$ cat config.mk
export PLATFORM = ihp-sg13g2
export DESIGN_NAME = seq_mult_ctrl_taint
export DESIGN_NICKNAME = d
export VERILOG_FILES = /design/src/rtl/seq_mult_ctrl_taint.sv
export SDC_FILE = /design/constraint.sdc
export NUM_CORES = 1
export LEC_CHECK = 0
export ABC_AREA = 1
export CORE_AREA = 24 24 87 90
export CTS_CLUSTER_SIZE = 7
export DETAILED_ROUTE_END_ITERATION = 10
export DIE_AREA = 0 0 111 114
export DONT_BUFFER_PORTS = 1
export PLACE_DENSITY = 0.51
export SYNTH_ARGS = -nofsm -noshare
export SYNTH_HDL_FRONTEND = slang
export SYNTH_SLANG_ARGS = --single-unit
$ cat constraint.sdc
create_clock -name clk -period 1.1 [get_ports clk]
set_clock_uncertainty 0.05 [all_clocks]
set_input_delay 0.22 -clock clk [delete_from_list [all_inputs] [get_ports clk]]
set_output_delay 0.22 -clock clk [all_outputs]
set_load 0.005 [all_outputs]
$ cat src/rtl/seq_mult_ctrl_taint.sv
// Control FSM for the sequential multiplier. It issues the datapath strobes, supports
// unsigned shift-add or radix-2 Booth, and tracks sticky control-flow taint.
module seq_mult_ctrl_taint #(
    parameter int WIDTH  = 4,
    parameter bit SIGNED = 1'b0
) (
    input  logic             clk,
    input  logic             rst,
    input  logic             start,
    input  logic             start_t,
    input  logic [WIDTH-1:0] mr,
    input  logic [WIDTH-1:0] mr_t,
    output logic             busy,
    output logic             busy_t,
    output logic             md_ld,
    output logic             md_ld_t,
    output logic             mr_ld,
    output logic             mr_ld_t,
    output logic             rs_clear,
    output logic             rs_clear_t,
    output logic             rs_load,
    output logic             rs_load_t,
    output logic             rs_sub,
    output logic             rs_sub_t,
    output logic             rs_shr,
    output logic             rs_shr_t,
    output logic             product_done,
    output logic             product_done_t
);

    localparam int CW = (WIDTH > 1) ? $clog2(WIDTH) : 1;
    localparam logic [CW-1:0] LAST = CW'(WIDTH - 1);

    typedef enum logic [2:0] {
        IDLE,
        INIT,
        TEST,
        ADD,
        SHIFT,
        DONE
    } state_t;

    state_t        state;
    state_t        state_n;
    logic [CW-1:0] cnt;
    logic          prev;
    logic          op_sub;
    logic          op_sub_n;
    logic          st_t;
    logic          cnt_t;
    logic          prev_t;

    // Next-state and Booth operation selection; b is the multiplier bit under test.
    always_comb begin
        state_n  = state;
        op_sub_n = op_sub;
        case (state)
            IDLE:  if (start) state_n = INIT;
            INIT:  state_n = TEST;
            TEST: begin
                if (SIGNED) begin
                    case ({mr[cnt], prev})
                        2'b10: begin
                            state_n  = ADD;
                            op_sub_n = 1'b1;
                        end
                        2'b01: begin
                            state_n  = ADD;
                            op_sub_n = 1'b0;
                        end
                        default: state_n = SHIFT;
                    endcase
                end else if (mr[cnt]) begin
                    state_n  = ADD;
                    op_sub_n = 1'b0;
                end else begin
                    state_n = SHIFT;
                end
            end
            ADD:   state_n = SHIFT;
            SHIFT: state_n = (cnt == LAST) ? DONE : TEST;
            DONE:  state_n = IDLE;
            default: state_n = IDLE;
        endcase
    end

    // Strobes are registered from the next state, so they line up with the state they belong to.
    always_ff @(posedge clk) begin
        if (rst) begin
            state        <= IDLE;
            cnt          <= '0;
            prev         <= 1'b0;
            op_sub       <= 1'b0;
            busy         <= 1'b0;
            md_ld        <= 1'b0;
            mr_ld        <= 1'b0;
            rs_clear     <= 1'b0;
            rs_load      <= 1'b0;
            rs_sub       <= 1'b0;
            rs_shr       <= 1'b0;
            product_done <= 1'b0;
            st_t         <= 1'b0;
            cnt_t        <= 1'b0;
            prev_t       <= 1'b0;
        end else begin
            state        <= state_n;
            op_sub       <= op_sub_n;
            busy         <= (state_n != IDLE);
            md_ld        <= (state_n == INIT);
            mr_ld        <= (state_n == INIT);
            rs_clear     <= (state_n == INIT);
            rs_load      <= (state_n == ADD);
            rs_sub       <= (state_n == ADD) && op_sub_n && SIGNED;
            rs_shr       <= (state_n == SHIFT);
            product_done <= (state_n == DONE);

            if (state == INIT) begin
                cnt  <= '0;
                prev <= 1'b0;
            end else if (state == SHIFT) begin
                prev <= mr[cnt];
                if (cnt != LAST) cnt <= cnt + CW'(1);
            end

            // Taint is sticky: any branch decision that looked at tainted data marks the control path.
            st_t   <= st_t | ((state == IDLE) & start_t)
                           | ((state == TEST) & (mr_t[cnt] | cnt_t | (SIGNED & prev_t)));
            cnt_t  <= cnt_t | st_t;
            prev_t <= prev_t | ((state == SHIFT) & (mr_t[cnt] | cnt_t));
        end
    end

    assign busy_t         = st_t;
    assign md_ld_t        = st_t;
    assign mr_ld_t        = st_t;
    assign rs_clear_t     = st_t;
    assign rs_load_t      = st_t;
    assign rs_sub_t       = st_t;
    assign rs_shr_t       = st_t;
    assign product_done_t = st_t;

endmodule

==> results of run 1 <==
==> cells by family after synthesis <==
| kind of cell | after synthesis |
|---|---|
| AO/OA/AOI/OAI | 6 |
| XOR/XNOR | 1 |
| buffers and inverters | 23 |
| flip-flops | 12 |
| other | 2 |
| AND/OR/NAND/NOR | 38 |
==> cells in the mapped netlist <==
| cell | count | area (µm²) |
|---|---|---|
| buf_1 | 10 | 72.58 |
| nand2b_1 | 3 | 27.22 |
| xnor2_1 | 1 | 14.52 |
| nand3_1 | 9 | 81.65 |
| a21oi_1 | 4 | 36.29 |
| nor3_2 | 3 | 48.99 |
| o21ai_1 | 2 | 18.14 |
| nor2_1 | 4 | 29.03 |
| tielo | 1 | 7.258 |
| nand2_2 | 1 | 10.89 |
| nand2_1 | 14 | 101.6 |
| inv_4 | 3 | 32.66 |
| tiehi | 1 | 7.258 |
| and2_1 | 2 | 18.14 |
| dfrbpq_1 | 12 | 587.9 |
| inv_1 | 10 | 54.43 |
| nor2b_1 | 1 | 9.072 |
| nor3_1 | 1 | 9.072 |
==> state kept, by name, indices dropped and copies added, names as in the netlist <==
signal and flops:
busy 1, busy_t 1, cnt 2, cnt_t 1
product_done 1, rs_clear 1, rs_load 1, rs_shr 1
state 3
==> worst max-delay path: stages (launching register included) <==
cell,delay (ns)
dfrbpq_1,0.28
inv_4,0.07
o21ai_1,0.14
nand2_1,0.10
o21ai_1,0.10
nand2_1,0.05
==> area by class of cell <==
class | count | area, µm² | share of cell area, %
clock buffer | 3 | 27.22 | 2.252
sequential | 12 | 587.9 | 48.65
inverter | 13 | 87.09 | 7.207
tie | 13 | 94.35 | 7.808
multi-input combinational | 45 | 404.6 | 33.48
timing repair buffer | 1 | 7.258 | 0.6006
==> power by group through the flow <==
stage / logic, mW / registers [mW] / clock network (mW)
after floorplan: 0.0703 / 0.652 / 0
after global placement: 0.0705 / 0.654 / 0
after detailed placement: 0.0707 / 0.655 / 0
after CTS: 0.0710 / 0.643 / 0.149
after global routing: 0.0848 / 0.643 / 0.167
final: 0.0700 / 0.642 / 0.141
==> how the worst min path moves through the flow <==
stage	cells after the start	end	slack, ns
after floorplan	2	cnt_t$_SDFF_PP0_	0.22
after global placement	1	busy_t$_SDFF_PP0_	0.23
after detailed placement	1	busy_t$_SDFF_PP0_	0.23
after CTS	1	busy_t$_SDFF_PP0_	0.04
after global routing	1	busy_t$_SDFF_PP0_	0.03
final	1	busy_t$_SDFF_PP0_	0.04
==> per-stage QoR <==
stage	hold slack, ns	setup WS, ns	util, %
final	0.04005	0.1937	31.77
after detailed placement	0.2271	0.2073	31.06
after CTS	0.03664	0.1856	31.77
after floorplan	0.2171	0.3064	-
after global routing	0.02632	0.09007	31.77
after global placement	0.2263	0.1936	31.06
==> layer usage <==
layer | vias to the layer above | share of wire, % | global-route usage [%]
Metal1 | 252 | - | -
Metal2 | 184 | 63 | 6.903
Metal3 | 6 | 37 | 2.899
Metal4 | 0 | 0.79 | 0
Metal5 | - | 0 | 0
==> reports/qor.csv, run 1 <==
metric,value,unit
status,"finished, final reports clean",
port_buffers,0,
synth_comb_area_leader,simple AND/OR/NAND/NOR gates,
hold_violations,0,
cts_tree,done,
dr.pass1.iters,2,
holdBufCountCts,0,
p_switching,147.8,µW
setup.reg_to_reg.worst_slack,0.19,ns
num-fill-cells,261,
drc,0,
synth-seq-cells,12,
p_leak,163.9,nW
dp_hpwl,1645,µm
taps,0,
critPathRequiredTime,1.11,ns
drt_iter0_drc,39,
clockBufferDepth,2,
arrival,0.91,ns
p_int,705.6,µW
cts_resized,0,
rows,16,
grt_pass1_wl,3024,µm
start_util,30.68,%
finalCritPeriodShare,82.40,%
seq_area_frac_synth,50.39,%
crit-reg2reg-launch,cnt[0]$_SDFFE_PP0P_,
first_global_vias,477,
setup_tns,0,ns
drv_cap,0,
crit_fanout,6,
max_freq,1.103,GHz
dp.cells,84,
die_w,111,µm
p_clk_share,16.6,%
vias_per_cell,5.080,
netlist_area,0.001167,mm²
start_kind,flip-flop,
wl_metal3,692,µm
p_total,853.7,µW
drive_above_1_share,11.49,%
clk_pin_slew,0.07,ns
slew_viol_final,0,
r2r-end,busy$_SDFF_PP0_,
fp.coreArea,0.003803,mm²
postCtsSetupRepairBufs,0,
pwr-share-seq,75.2,%
gp_congestion,0.4812,
detail_route.wl_per_cell,21.71,µm
hp-start,rst,
wirelength,1889,µm
setup.worst_path.start,cnt[0]$_SDFFE_PP0P_,
syn2layout_area_growth,3.577,%
overflow,0,
synth-compound-area-share,4.666,%
wl_metal4,15,µm
track_usage,2.309,%
synth.avg_cell_area,14.23,µm²
grt_start_max_net_pins,9,
synth_xor_area_share,1.244,%
ys_warn_count,1,
metal2_length,1181,µm
postSynthCellCount,82,
synth.distinct_cells,18,
clock-sinks,12,
powerDensity,706.4,mW/mm²
slew_headroom,92.58,%
fin_area,0.001208,mm²
synthSimpleGateAreaFrac,28.77,%
setup_viol,0,
layout_common_cells,"nand2_1, dfrbpq_1, tiehi",
hold_path.class,primary input to flip-flop,
rsz0062_at_grt,no,
reg2reg_depth,5,
dpl-instance-area,0.001181,mm²
num_antenna_cells,0,
finalCriticalPeriod,0.9063,ns
final_common_cell,nand2_1,
ir_drop,2.074,mV
final_nets,101,
endpoint,busy$_SDFF_PP0_,
htreeDepth,1,
drv_fanout,0,
numCtsBuffers,3,
num_io_pins,28,
muxShareOfSynthArea,0,%
path_class,flip-flop to flip-flop,
clock_latency,0.17,ns
fin_cells,87,
ant_nets,0,
end_kind,flip-flop,
worst_pin_slew,0.1861,ns
combPwrFrac,8.2,%
antenna_found_initial,0,
num_vias,442,
die_area,0.01265,mm²
die_y,114,µm
switching_share,17.32,%
clock-root-buffer,buf_2,
(Power assumes the default switching activity.)
==> run 2: changes to the inputs <==
--- a/config.mk
+++ b/config.mk
@@ -5,13 +5,13 @@
 export SDC_FILE = /design/constraint.sdc
 export NUM_CORES = 1
 export LEC_CHECK = 0
-export ABC_AREA = 1
+export ABC_AREA = 0
 export CORE_AREA = 24 24 87 90
 export CTS_CLUSTER_SIZE = 7
 export DETAILED_ROUTE_END_ITERATION = 10
 export DIE_AREA = 0 0 111 114
 export DONT_BUFFER_PORTS = 1
-export PLACE_DENSITY = 0.51
+export PLACE_DENSITY = 0.5
 export SYNTH_ARGS = -nofsm -noshare
 export SYNTH_HDL_FRONTEND = slang
 export SYNTH_SLANG_ARGS = --single-unit
==> constraint.sdc (replaced) <==
create_clock -name clk -period 0.85 [get_ports clk]
set_clock_uncertainty 0.05 [all_clocks]
set_input_delay 0.17 -clock clk [delete_from_list [all_inputs] [get_ports clk]]
set_output_delay 0.17 -clock clk [all_outputs]
set_load 0.005 [all_outputs]
==> run 2 against run 1 <==
Die area is the same. Clock-buffer cell count is the same. Critical endpoint is now busy_t$_SDFF_PP0_. Register-to-register slack lost 0.23 ns. Routed wire length grew 6.7%. The flow now finishes with violations (negative setup slack). Power grew 34%. Critical path type unchanged. Core utilization grew 2.8 points. Largest cell class unchanged. Largest power group unchanged. Global-route usage grew 0.099 points. Critical path depth is the same.
==> reports/qor.csv, run 2 <==
metric,value,unit
die_y,114,µm
overflow,0,
yosysMostFrequentCell,dfrbpq_1,
grt_start_max_net_pins,9,
antenna_found_initial,0,
fin_ws,-0.03735,ns
start_kind,flip-flop,
hold_path.class,primary input to flip-flop,
cts_tree,done,
largest_reg_flops,3,
ant_nets,0,
clock-sinks,12,
worst_pin_slew,0.1326,ns
dp_hpwl,1633,µm
port_buffers,0,
clock-root-buffer,buf_2,
arrival,0.89,ns
synth-seq-cells,12,
p_leak,157.6,nW
first_global_vias,469,
syn2layout_area_growth,16.00,%
finalCriticalPeriod,0.8874,ns
layout_common_cells,"tiehi, dfrbpq_1, buf_1",
clockBufferDepth,2,
synth.top_cell.area_share,51.84,%
num-fill-cells,268,
num_io_pins,28,
violations,negative setup slack,
ys_warn_count,1,
setup_viol,2,
netlist_top_cells_count,"dfrbpq_1, buf_1, nor2_1",
yosys.area.top_type,dfrbpq_1,
vias_per_cell,5.165,
end_kind,flip-flop,
finalCritPeriodShare,104.4,%
hold_violations,0,
drive_above_1_share,16.47,%
final_nets,99,
seq_area_frac_synth,51.84,%
track_usage,2.408,%
drt_iter0_drc,62,
htreeDepth,1,
die_area,0.01265,mm²
max_freq,1.127,GHz
dr.pass1.iters,4,
synthFlopType,dfrbpq_1,
rsz0062_at_grt,yes,
rows,16,
top_register,state,
netlist_area,0.001134,mm²
die_w,111,µm
postSynthCellCount,69,
start_util,29.82,%
fp.coreArea,0.003803,mm²
multi_input_area,408.2,µm²
drv_fanout,0,
critPathRequiredTime,0.85,ns
synth_area_leaders,"dfrbpq_1, buf_1, nor2_1, mux4_1, a21oi_1",
final_common_cell,tiehi,
gp_congestion,0.5013,
status,"complete, but fails checks",
regArea,595.1,µm²
ir_drop,3.046,mV
clock_latency,0.17,ns
setup_tns,-0.06138,ns
drc,0,
numCtsBuffers,3,
detail_route.wl_per_cell,23.72,µm
powerDensity,870.0,mW/mm²
top_regs,"state x3, cnt x2",
path_class,flip-flop to flip-flop,
drv_cap,0,
slew_viol_final,0,
wirelength,2016,µm
clk_pin_slew,0.07,ns
p_total,1.144,mW
finalCoreUtilization,34.59,%
num_vias,439,
num_antenna_cells,0,
synth.distinct_cells,25,
synth.avg_cell_area,16.43,µm²
taps,0,
grt_pass1_wl,3081,µm
slew_headroom,94.71,%
crit_fanout,4,
==> run 2: cells by family after synthesis <==
logic type	count (synthesis)	synth area share, %
and+or+nand+nor	27	21.60
AOI/OAI and AO/OA	9	7.834
DFF	12	51.84
other	2	1.280
buffers and inverters	16	10.88
muxes	3	6.560
==> run 2: final cells by class <==
| type | count | share of cell area (%) |
|---|---|---|
| multi-input cells | 39 | 31.03 |
| inverters | 5 | 2.069 |
| repair buffers | 13 | 12.41 |
| clock buffers | 3 | 2.069 |
| flip-flops and latches | 12 | 45.24 |
| tie cells | 13 | 7.172 |
==> run 2: final timing paths <==
check	from	endpoint	slack, ns	cells past startpoint
setup / recovery	cnt[0]$_SDFFE_PP0P_	busy_t$_SDFF_PP0_	-0.04	5
hold / removal	rst	busy_t$_SDFF_PP0_	0.02	1
setup reg to reg	cnt[0]$_SDFFE_PP0P_	busy_t$_SDFF_PP0_	-0.04	5
hold reg to reg	cnt_t$_SDFF_PP0_	cnt_t$_SDFF_PP0_	0.27	2
==> run 2: metal layers <==
metal / wire [µm] / GRT usage, % / part of all wire [%]
Metal2: 1048 / 6.055 / 52
Metal3: 914 / 3.836 / 45
Metal4: 53 / 0.03857 / 2.6
Metal5: 0 / 0 / 0
==> run 2: timing repair <==
item                                    in CTS  in global routing
setup buffers                                1                  0
endpoints found under the setup margin       6                 18
hold buffers                                 1                  1
endpoints found under the hold margin        3                  1
gates resized for setup                      1                  6
pin swaps                                    1                  3
==> run 2: critical path, stage by stage (launching register included) <==
cell and delay (ns):
dfrbpq_2 0.23, buf_8 0.09, mux4_1 0.19, nor2_1 0.04
or3_1 0.14, o21ai_1 0.04
==> run 2: power breakdown <==
part           internal, mW  switching (mW)
clock                0.0708           0.116
combinational        0.0644          0.0628
sequential            0.809          0.0214
==> run 2: stage by stage <==
stage	instances	hold WS (ns)	setup WS (ns)	cell area, µm²
final	85	0.02097	-0.03735	1315
after global routing	85	0.009733	-0.08742	1315
after CTS	84	0.004214	-0.03439	1276
after detailed placement	79	0.1862	-0.07827	1207
after global placement	79	0.1829	-0.04441	1207
after floorplan	80	0.1759	0.008470	1214
==> run 3: changes to the inputs <==
--- a/config.mk
+++ b/config.mk
@@ -11,6 +11,7 @@
 export DETAILED_ROUTE_END_ITERATION = 10
 export DIE_AREA = 0 0 111 114
 export DONT_BUFFER_PORTS = 1
+export MAX_ROUTING_LAYER = Metal4
 export PLACE_DENSITY = 0.5
 export SYNTH_ARGS = -nofsm -noshare
 export SYNTH_HDL_FRONTEND = slang
==> run 3 against run 2 <==
Sequential share of layout area unchanged. Design area unchanged. Sequential cell count unchanged. First-iteration DRC count down 31%. Core utilization unchanged. The run still ends with negative setup slack unresolved.
==> reports/qor.csv, run 3 (same netlist as run 2, synthesis figures left out) <==
metric,value,unit
first_global_vias,471,
wl_metal3,924,µm
fp.coreArea,0.003803,mm²
ir_drop,3.046,mV
drv_fanout,0,
cp_slowest_stage_delay,0.23,ns
clockBufferDepth,2,
drc,0,
crit_chain,buf_8 > mux4_1 > nor2_1 > or3_1 > o21ai_1,
worst_pin_slew,0.1316,ns
reg2reg_depth,5,
dp_hpwl,1633,µm
ant_nets,0,
drv_cap,0,
clock-root-buffer,buf_2,
dpl-instance-area,0.001207,mm²
hold_violations,0,
grt_pass1_wl,3096,µm
taps,0,
finalCoreUtilization,34.59,%
slowest_stage,dfrbpq_2,
num_vias,445,
wirelength,2033,µm
status,"complete, but fails checks",
num_io_pins,28,
setup_viol,2,
fin_area,0.001315,mm²
p_total,1.146,mW
grt_start_max_net_pins,9,
critPathRequiredTime,0.85,ns
metal2_length,1071,µm
clock-sinks,12,
antenna_found_initial,0,
layout_common_cells,"tiehi, dfrbpq_1, buf_1",
hold_path.class,primary input to flip-flop,
finalCriticalPeriod,0.8872,ns
cts_tree,done,
htreeDepth,1,
arrival,0.89,ns
final_nets,99,
slew_headroom,94.75,%
track_usage,3.377,%
clock_latency,0.17,ns
final_common_cell,tiehi,
r2r-end,busy_t$_SDFF_PP0_,
whs_path_depth,1,
crit_fanout,4,
port_buffers,0,
top_register,state,
die_y,114,µm
p_leak,157.6,nW
num_antenna_cells,0,
start_util,29.82,%
violations,negative setup slack,
top_regs,"state x3, cnt x2",
gp_congestion,0.6184,
fin_ws,-0.03724,ns
drive_above_1_share,16.47,%
overflow,0,
start_kind,flip-flop,
max_freq,1.127,GHz
drt_iter0_drc,43,
finalCritPeriodShare,104.4,%
wl_metal4,37,µm
die_area,0.01265,mm²
hold-path-endpoint,busy_t$_SDFF_PP0_,
crit-reg2reg-launch,cnt[0]$_SDFFE_PP0P_,
powerDensity,871.3,mW/mm²
rsz0062_at_grt,yes,
hp-start,rst,
detail_route.wl_per_cell,23.92,µm
syn2layout_area_growth,16.00,%
rows,16,
dr.pass1.iters,4,
path_class,flip-flop to flip-flop,
clk_pin_slew,0.07,ns
largest_reg_flops,3,
slew_viol_final,0,
die_w,111,µm
vias_per_cell,5.235,
setup.reg_to_reg.worst_slack,-0.04,ns
end_kind,flip-flop,
numCtsBuffers,3,
run 3: through the flow:
step | TNS [ns] | setup WS, ns | std cells | hold WS, ns
2_1_floorplan | 0 | 0.008470 | 80 | 0.1759
3_3_place_gp | -0.06902 | -0.04441 | 79 | 0.1829
3_5_place_dp | -0.2539 | -0.07827 | 79 | 0.1862
4_1_cts | -0.06195 | -0.03439 | 84 | 0.004214
5_1_grt | -0.3337 | -0.08743 | 85 | 0.009733
6_report | -0.06146 | -0.03724 | 85 | 0.02002
run 3: per-layer routing:
| metal | share of wire, % | vias up | global-route usage, % |
|---|---|---|---|
| Metal1 | - | 249 | - |
| Metal2 | 53 | 186 | 6.093 |
| Metal3 | 45 | 10 | 3.836 |
| Metal4 | 1.8 | 0 | 0.03857 |
| Metal5 | 0 | - | - |
run 3: where the power goes:
group          switching, mW  internal (mW)  total (mW)
Clock                  0.117         0.0709       0.188
Sequential            0.0216          0.809       0.830
Combinational         0.0635         0.0644       0.128
run 3: how the worst max path moves through the flow:
stage | start | slack [ns] | end
6_report | cnt[0]$_SDFFE_PP0P_ | -0.04 | busy_t$_SDFF_PP0_
5_1_grt | cnt[0]$_SDFFE_PP0P_ | -0.09 | state[2]$_SDFF_PP0_
4_1_cts | cnt[0]$_SDFFE_PP0P_ | -0.03 | state[2]$_SDFF_PP0_
3_5_place_dp | cnt[0]$_SDFFE_PP0P_ | -0.08 | state[2]$_SDFF_PP0_
3_3_place_gp | cnt[0]$_SDFFE_PP0P_ | -0.04 | state[2]$_SDFF_PP0_
2_1_floorplan | cnt[0]$_SDFFE_PP0P_ | 0.008 | state[2]$_SDFF_PP0_
run 3: area by class of cell:
class | instances | area, µm²
Inverter | 5 | 27.22
Fill cell | 268 | 2488
Timing Repair Buffer | 13 | 163.3
Multi-Input combinational cell | 39 | 408.2
Sequential cell | 12 | 595.1
Tie cell | 13 | 94.35
Clock buffer | 3 | 27.22
run 3: worst max-delay path: cells and delay by family (launching register included):
family / cells / cell delay [ns]
AO/OA/AOI/OAI: 1 / 0.04
buffers and inverters: 1 / 0.09
flip-flops: 1 / 0.23
multiplexers: 1 / 0.19
AND/OR/NAND/NOR: 2 / 0.18
run 3: timing repair:
item	CTS	global route
resized for setup	1	6
pin swaps	1	3
hold buffers	1	1
endpoints found under the hold margin	3	1
setup buffers	1	0
setup endpoints to repair	6	18
